==> config.mk <==
export PLATFORM = ihp-sg13g2
export DESIGN_NAME = jtkunio_scr_romrq
export DESIGN_NICKNAME = d
export VERILOG_FILES = /design/src/rtl/jtkunio_pkg.sv /design/src/rtl/jtkunio_romcache2.sv /design/src/rtl/jtkunio_scr_romrq.sv
export SDC_FILE = /design/constraint.sdc
export NUM_CORES = 1
export LEC_CHECK = 0
export BUFFER_PORTS_ARGS = -buffer_cell sg13g2_buf_2
export CAP_MARGIN = 25
export CORE_MARGIN = 24
export CORE_UTILIZATION = 35
export DETAILED_ROUTE_END_ITERATION = 8
export HOLD_SLACK_MARGIN = 0.08
export PLACE_DENSITY = 0.59
export SLEW_MARGIN = 20
export SYNTH_ARGS = -nofsm -noshare
export SYNTH_HDL_FRONTEND = slang
export SYNTH_SLANG_ARGS = --single-unit
==> constraint.sdc <==
create_clock -name clk -period 2.6 [get_ports clk]
set_input_delay 0.13 -clock clk [delete_from_list [all_inputs] [get_ports clk]]
set_output_delay 0.13 -clock clk [all_outputs]
set_load 0.05 [all_outputs]
==> src/rtl/jtkunio_pkg.sv <==
// Shared types and widths for the jtkunio scroll ROM request path.
package jtkunio_pkg;

    localparam int unsigned SDRAM_AW = 22;

    typedef enum logic [1:0] {
        ST_IDLE,
        ST_REQ,
        ST_WAIT,
        ST_FILL
    } state_e;

endpackage

==> src/rtl/jtkunio_romcache2.sv <==
// Two-entry tag/data store with combinational hit detect and 1-bit LRU victim pointer.
module jtkunio_romcache2 #(
    parameter int unsigned TW = 16,
    parameter int unsigned DW = 32
) (
    input  logic          clk,
    input  logic          rst_n,
    input  logic [TW-1:0] tag_in,
    output logic          hit_c,
    output logic [DW-1:0] hit_data_c,
    input  logic          fill_en,
    input  logic [TW-1:0] fill_tag,
    input  logic [DW-1:0] fill_data
);

    logic [1:0]         valid_q, valid_d;
    logic [1:0][TW-1:0] tag_q,   tag_d;
    logic [1:0][DW-1:0] data_q,  data_d;
    logic               lru_q,   lru_d;
    logic               hit0_c,  hit1_c;

    always_comb begin
        hit0_c     = valid_q[0] && (tag_q[0] == tag_in);
        hit1_c     = valid_q[1] && (tag_q[1] == tag_in);
        hit_c      = hit0_c || hit1_c;
        hit_data_c = hit1_c ? data_q[1] : data_q[0];
    end

    // A fill overwrites the victim and makes it most recent; otherwise a hit retargets the victim.
    always_comb begin
        valid_d = valid_q;
        tag_d   = tag_q;
        data_d  = data_q;
        lru_d   = lru_q;
        if (fill_en) begin
            valid_d[lru_q] = 1'b1;
            tag_d[lru_q]   = fill_tag;
            data_d[lru_q]  = fill_data;
            lru_d          = ~lru_q;
        end else if (hit0_c) begin
            lru_d = 1'b1;
        end else if (hit1_c) begin
            lru_d = 1'b0;
        end
    end

    always_ff @(posedge clk or negedge rst_n) begin
        if (!rst_n) begin
            valid_q <= '0;
            tag_q   <= '0;
            data_q  <= '0;
            lru_q   <= 1'b0;
        end else begin
            valid_q <= valid_d;
            tag_q   <= tag_d;
            data_q  <= data_d;
            lru_q   <= lru_d;
        end
    end

endmodule

==> src/rtl/jtkunio_scr_romrq.sv <==
// Scroll-layer ROM responder: serves hits from a two-entry cache, turns misses into SDRAM reads.
module jtkunio_scr_romrq
    import jtkunio_pkg::*;
#(
    parameter int unsigned    AW     = 17,
    parameter int unsigned    DW     = 32,
    parameter int unsigned    SDW    = SDRAM_AW,
    parameter logic [SDW-1:0] OFFSET = '0
) (
    input  logic           clk,
    input  logic           rst_n,
    input  logic           rom_cs,
    input  logic [AW-1:0]  rom_addr,
    output logic [DW-1:0]  rom_data,
    output logic           rom_ok,
    output logic           sdram_req,
    output logic [SDW-1:0] sdram_addr,
    input  logic           sdram_ack,
    input  logic           sdram_dok,
    input  logic [DW-1:0]  sdram_data
);

    localparam int unsigned TW = AW - 1;

    state_e         state_q,      state_d;
    logic [TW-1:0]  req_tag_q,    req_tag_d;
    logic           sdram_req_q,  sdram_req_d;
    logic [SDW-1:0] sdram_addr_q, sdram_addr_d;
    logic           rom_ok_q,     rom_ok_d;
    logic [DW-1:0]  rom_data_q,   rom_data_d;

    logic [TW-1:0]  tag_c;
    logic           hit_c;
    logic [DW-1:0]  hit_data_c;
    logic           fill_en_c;
    logic           addr_lsb_unused;

    // Word pairs share one cache line, so the low address bit never reaches the tag.
    assign tag_c           = rom_addr[AW-1:1];
    assign addr_lsb_unused = rom_addr[0];

    jtkunio_romcache2 #(
        .TW (TW),
        .DW (DW)
    ) u_cache (
        .clk        (clk),
        .rst_n      (rst_n),
        .tag_in     (tag_c),
        .hit_c      (hit_c),
        .hit_data_c (hit_data_c),
        .fill_en    (fill_en_c),
        .fill_tag   (req_tag_q),
        .fill_data  (sdram_data)
    );

    // Next-state, request and output logic; hits are registered in every state.
    always_comb begin
        state_d      = state_q;
        req_tag_d    = req_tag_q;
        sdram_req_d  = sdram_req_q;
        sdram_addr_d = sdram_addr_q;
        fill_en_c    = 1'b0;
        rom_ok_d     = hit_c;
        rom_data_d   = hit_c ? hit_data_c : rom_data_q;

        case (state_q)
            ST_IDLE: begin
                if (!hit_c && rom_cs) begin
                    req_tag_d    = tag_c;
                    sdram_addr_d = SDW'({tag_c, 1'b0}) + OFFSET;
                    sdram_req_d  = 1'b1;
                    state_d      = ST_REQ;
                end
            end
            ST_REQ: begin
                // An ack arriving together with its data is taken as ack followed by data.
                if (sdram_ack) begin
                    sdram_req_d = 1'b0;
                    if (sdram_dok) begin
                        fill_en_c = 1'b1;
                        state_d   = ST_FILL;
                    end else begin
                        state_d   = ST_WAIT;
                    end
                end
            end
            ST_WAIT: begin
                if (sdram_dok) begin
                    fill_en_c = 1'b1;
                    state_d   = ST_FILL;
                end
            end
            ST_FILL: begin
                state_d = ST_IDLE;
            end
            default: begin
                state_d = ST_IDLE;
            end
        endcase
    end

    always_ff @(posedge clk or negedge rst_n) begin
        if (!rst_n) begin
            state_q      <= ST_IDLE;
            req_tag_q    <= '0;
            sdram_req_q  <= 1'b0;
            sdram_addr_q <= '0;
            rom_ok_q     <= 1'b0;
            rom_data_q   <= '0;
        end else begin
            state_q      <= state_d;
            req_tag_q    <= req_tag_d;
            sdram_req_q  <= sdram_req_d;
            sdram_addr_q <= sdram_addr_d;
            rom_ok_q     <= rom_ok_d;
            rom_data_q   <= rom_data_d;
        end
    end

    assign sdram_req  = sdram_req_q;
    assign sdram_addr = sdram_addr_q;
    assign rom_ok     = rom_ok_q;
    assign rom_data   = rom_data_q;

endmodule

Word level (Yosys, flattened, before mapping) --
Index checks and enable logic that the tools add are counted.
Operators by class: order comparisons 2, eq/ne operators 8, mux-type cells 23, bitwise logic cells 2, reductions and logical operators 12
Operators by type and width (count):
- $bwmux W64 | 1
- $mux W32 | 2
- $bwmux W32 | 1
- $demux W32 S1 | 1
- $eq A16 B16 Y1 | 2
- $demux W16 S1 | 1
- $mux W16 | 1
- $mux W1 | 9
- $pmux W2 S4 | 1
- $mux W2 | 3
- $ne A2 B2 Y1 const B | 3
- $reduce_and A3 Y1 | 2
- $eq A2 B2 Y1 const B | 2
- $logic_and A1 B1 Y1 | 4
- $pmux W1 S2 | 2
- $reduce_bool A3 Y1 | 1
- $eq A2 B1 Y1 const B | 1
- $logic_not A2 Y1 | 1
- $lt A1 B2 Y1 const B | 1
- $or A2 B2 Y2 | 1
- $reduce_and A2 Y1 | 1
- $reduce_bool A2 Y1 | 1
- $demux W1 S1 | 1
- $ge A1 B1 Y1 const B | 1
- 3 further kinds | 3
Storage, ports and cells: flip-flop bits (word level) 151, bits of input ports 54, output and inout bits 56, word-level logic and storage cells 58

Logic depth before layout (Yosys ltp) --
depth after elaboration 7, mapped depth 8, gate-level depth less buffers 6

By module --
Synthesis repeated with hierarchy kept, for this count alone.
Unflattened totals: cells, all modules 431, area, all modules 11817.2 µm²
Modules (own cells, without submodules):
- jtkunio_romcache2 | times used 1, cells an instance 304, area an instance 8119.4 µm², seq. area each 4849.9 µm²
- jtkunio_scr_romrq | times used 1, cells an instance 127, area an instance 3697.7 µm², seq. area each 2547.4 µm²

Least setup slack after synthesis --
OpenSTA, ideal clock, no wires.
kind reg2reg, from reg u_cache.tag_q[16] (netlist bit), to reg req_tag_q[10], library setup time 124 ps, data arrival time 1118 ps, slack 1359 ps, stages on the path, launching flop included 9, path buffers 2, cells stage by stage dfrbpq_1 -> xor2_1 -> nor4_2 -> and3_1 -> nand4_1 -> nand4_1 -> buf_8 -> buf_16 -> mux2_1
Between the ends: cells in the longest elaborated chain, start to end 6
RTL lines:
- start: declaration | line jtkunio_romcache2.sv:17 | logic [1:0][TW-1:0] tag_q, tag_d;
- start signal: assignment | line jtkunio_romcache2.sv:55 | tag_q <= tag_d;
- $eq A16 B16 Y1 | line jtkunio_romcache2.sv:24 | hit1_c = valid_q[1] && (tag_q[1] == tag_in);
- $logic_and A1 B1 Y1 | line jtkunio_romcache2.sv:24
- $logic_or A1 B1 Y1 | line jtkunio_romcache2.sv:25 | hit_c = hit0_c || hit1_c;
- $logic_not A1 Y1 | line jtkunio_scr_romrq.sv:68 | if (!hit_c && rom_cs) begin
- $logic_and A1 B1 Y1 | line jtkunio_scr_romrq.sv:68
- $reduce_and A2 Y1 (no line)
- end signal: assignment | line jtkunio_scr_romrq.sv:112 | req_tag_q <= req_tag_d;
- end: declaration | line jtkunio_scr_romrq.sv:26 | logic [TW-1:0] req_tag_q, req_tag_d;
No other way between the ends. A chain may end at the register's enable or synchronous reset.

Worst setup path after layout --
from in rom_addr[2], to reg req_tag_q[2]
Between the ends: cells in the longest elaborated chain, start to end 6, elaborated cells between the ends (all ways) 8, classes of those cells 2 x eq/ne; 6 x reduce/logical
RTL lines:
- start: declaration | line jtkunio_scr_romrq.sv:13 | input logic [AW-1:0] rom_addr,
- $eq A16 B16 Y1, on equally long branches | line jtkunio_romcache2.sv:23, jtkunio_romcache2.sv:24
- $logic_and A1 B1 Y1, on equally long branches | line jtkunio_romcache2.sv:23, jtkunio_romcache2.sv:24
- $logic_or A1 B1 Y1 (*) | line jtkunio_romcache2.sv:25
- $logic_not A1 Y1 (*) | line jtkunio_scr_romrq.sv:68
- $logic_and A1 B1 Y1 (*) | line jtkunio_scr_romrq.sv:68
- $reduce_and A2 Y1 (no line) (*)
Every way passes the cells marked *; elsewhere a longest branch is shown, timed or not.

==> results.txt <==
----------------------------------------------------
[Pwr]
  Cell leakage power ... 1270 nW
  Maximum resistive drop on vdd ... 0.00796 V
  Power Dens Cells ... 581 nW/µm²
  Tot Pwr ... 8.90 mW

[Floorplanning]
  Placement Rows ... 48
  DIE HEIGHT ... 232 µm
  Area inside the core boundary ... 33400 µm²
  Tap cell count ... 0
  Die Width ... 232 µm
  Area of the die ... 53900 µm²
  Count of boundary I/O pins ... 110
  Initial standard-cell utilization of the core ... 0.356

[Synthesis]
  Average cell area after synthesis ... 27.5 µm²
  Number of library cell types mapped by synthesis ... 29
  Synth area leader ... dfrbpq_1
  Top flip-flop cell by instance count after synthesis ... dfrbpq_1
  Post-Synthesis Cells ... 431
  Proportion of synthesized chip area in sequential cells ... 0.623
  Cell area after synthesis ... 11900 µm²
  Area share of the leading cell type in the synthesized netlist ... 0.623
  Top area cells in the synthesized netlist ... dfrbpq_1 62%, mux2_1 26%, xnor2_1 2.3%
  Ys Warns ... 1
  FF+latch count, synth ... 151

[Layout]
  Area taken by flip-flops and latches ... 7400 µm²
  Final core area utilization ... 0.459
  Filler Cell Count ... 1831
  Multi-input gate area ... 4120 µm²
  Signed area change from the synthesized netlist to the final layout ... 29.1%
  Number of cells in the finished layout apart from fillers ... 676
  Nets ... 723
  Layout cell share with drive strength beyond 1 ... 0.247
  Number of diodes added for antenna fixing ... 0

[Routing]
  Starting DRC count in detailed routing ... 143
  Detailed-route DRC error count ... 0
  Total wire length after detailed routing ... 22300 µm
  Routed WL per cell ... 33.0 µm
  Per-cell via count in the routed design ... 5.96
  DR pass1 iterations ... 4
  Total via count in the routed design ... 4031
  Remaining antenna violation count after routing ... 0

[Hold path]
  HP Class ... reg -> reg
  Critical hold path startpoint ... sdram_req

[Critical path]
  Reg-to-reg critical path startpoint ... state_q[0]
  Internal reg-to-reg setup slack ... 0.84 ns
  Arrival time reported for the critical path endpoint ... 2.02 ns
  Crit path max fanout ... 8
  Critical path data required time ... 2.85 ns
  CP Class ... in -> reg
  Sort of element at the start of the critical path ... input port
  Crit. End Element ... register
  Source of the critical timing path ... rom_addr[2]

[GRT]
  Vias in the first global route ... 4653
  Leftover overflow at the end of global routing ... 0
  Overall routing resource usage ... 0.0558
  Pin count of the biggest net entering global routing ... 17
  First-pass GRT wire length ... 34300 µm
  Number of antenna violations at the first check in global routing ... 0

[Status]
  Violations in the final reports ... fanout limit
  Result of the run ... finished with violations

[Timing]
  Hold violation count in the final report ... 0
  Max-slew violation total from the final report ... 0
  Setup-failing EPs final ... 0
  Max-slew headroom ... 0.783
  Final period demand of the worst path ... 1.78 ns
  Number of max-fanout violations in the final report ... 1
  Setup repair after global routing missed its margin ... false
  Final worst clock skew ... 0.00903 ns
  Post-route fraction of the period consumed by the critical path ... 0.683
  Worst setup slack after layout ... 0.825 ns
  Timing-limited maximum frequency ... 0.563 GHz
  Setup Total Neg Slack ... 0 ns
  Pin slew with the least headroom to its limit ... 0.544 ns

[Clocking]
  Buffer depth of the longest clock path ... 3
  H-tree levels ... 5
  Number of clock sinks seen by CTS ... 151
  Clk pin slew, worst setup/hold paths ... 0.03 ns
  TritonCTS buffer count ... 49
  Post-cts sizing count ... 0
  Clock Latency Late Sink ... 0.37 ns
  Clock tree from TritonCTS ... done
  Library cell used as clock root buffer ... buf_8

[Job]
  # Max-Cap Violations ... 0

[Place]
  Final HPWL from detailed placement ... 16700 µm
  Placed cell count ... 565
  Worst setup slack after placement ... 0.737 ns
  Number of port buffers ... 102
  Gpl congestion ... 0.543

----------------------------------------------------
-- worst paths after layout --
path                                     endpoint  depth (start not counted)
worst min-delay path                    sdram_req                          2
worst min register to register          sdram_req                          2
worst max register to register  u_cache.tag_q[12]                          7
min in group asynchronous            rom_data[27]                          2
max in group asynchronous           req_tag_q[13]                          5
worst max-delay path                 req_tag_q[2]                          9
-- what timing repair did --
action	4_1_cts	5_1_grt
setup buffers	0	0
hold buffers	53	0
endpoints found under the hold margin	85	0
-- routing by layer --
layer | global-route usage | routed length (µm) | part of all wire | vias to the layer above
Metal3 | 0.0932 | 10400 | 0.47 | 29
Metal1 | - | - | - | 2138
Metal2 | 0.134 | 11700 | 0.53 | 1864
Metal5 | 0 | 0 | 0 | -
Metal4 | 0 | 200 | 0.0090 | 0
-- critical path, cell delays in order --
cell           delay [ns]
dlygate4sd3_1        0.36
buf_2                0.10
xor2_1               0.15
nor4_2               0.16
and3_1               0.14
nand4_1              0.21
nand4_1              0.27
buf_1                0.27
mux2_2               0.23
-- layout make-up --
cell class	instances	share of cell area
Inverter	1	0.000355
Sequential cell	151	0.483
Clock inverter	9	0.00320
Tie cell	6	0.00284
Timing Repair Buffer	209	0.143
Clock buffer	49	0.0982
Multi-Input combinational cell	251	0.269
-- registers in the layout, indices dropped and copies added, names as in the netlist --
register,cells
rom_data,32
u_cache.data_q,64
u_cache.tag_q,32
sdram_req,1
req_tag_q,16
u_cache.valid_q,2
state_q,2
u_cache.lru_q,1
rom_ok,1
-- logic make-up (layout without fill, tap and decap cells) --
group | Yosys count | count (layout) | synth area share
mux | 176 | 176 | 0.270
flops | 151 | 151 | 0.623
buf+inv | 28 | 268 | 0.0289
xor+xnor | 33 | 33 | 0.0404
compound gates | 5 | 5 | 0.00443
other cells | 1 | 6 | 0.000612
simple gates | 37 | 37 | 0.0320
-- synth_stat cells (5+ instances only) --
cell and count:
buf_2 8, mux2_2 7, xor2_1 14, mux2_1 169, buf_4 10, nand4_1 11, buf_1 7, dfrbpq_1 151
nor2_1 5, xnor2_1 19
-- power by group --
| group | switching (mW) | total (mW) | internal, mW |
|---|---|---|---|
| Combinational | 0.672 | 1.53 | 0.860 |
| Clock | 0.788 | 2.62 | 1.83 |
| Sequential | 0.358 | 4.75 | 4.39 |
| Total | 1.82 | 8.90 | 7.08 |
-- metrics by stage --
step / cell area [µm²] / hold slack, ns
after floorplan: 11900 / 0.227
after global placement: 12900 / 0.287
after CTS: 15300 / 0.299
final: 15300 / 0.302
after detailed placement: 12900 / 0.293
after global routing: 15300 / 0.305
-- cells in the final DEF, fill, tap and decap left out --
cell type      Yosys  final
buf_8              1     33
buf_16             1     16
nand4_1           11     11
xor2_1            14     14
tielo              1      6
inv_1              1     10
and2_1             3      3
nand3_1            1      1
mux2_1           169    169
nor4_2             2      2
or2_1              1      1
and3_1             2      2
buf_4             10      1
o21ai_1            3      3
nor4_1             1      1
nand2_1            3      3
xnor2_1           19     19
nor2_1             5      5
nand2_2            1      1
nor2b_1            2      2
a221oi_1           1      1
nor2_2             1      1
a22oi_1            1      1
dlygate4sd3_1      0     53
mux2_2             7      7
buf_1              7     49
nor3_1             1      1
buf_2              8    106
dfrbpq_1         151    151
nand2b_1           3      3
No activity file was read; power rests on OpenSTA's default activity.
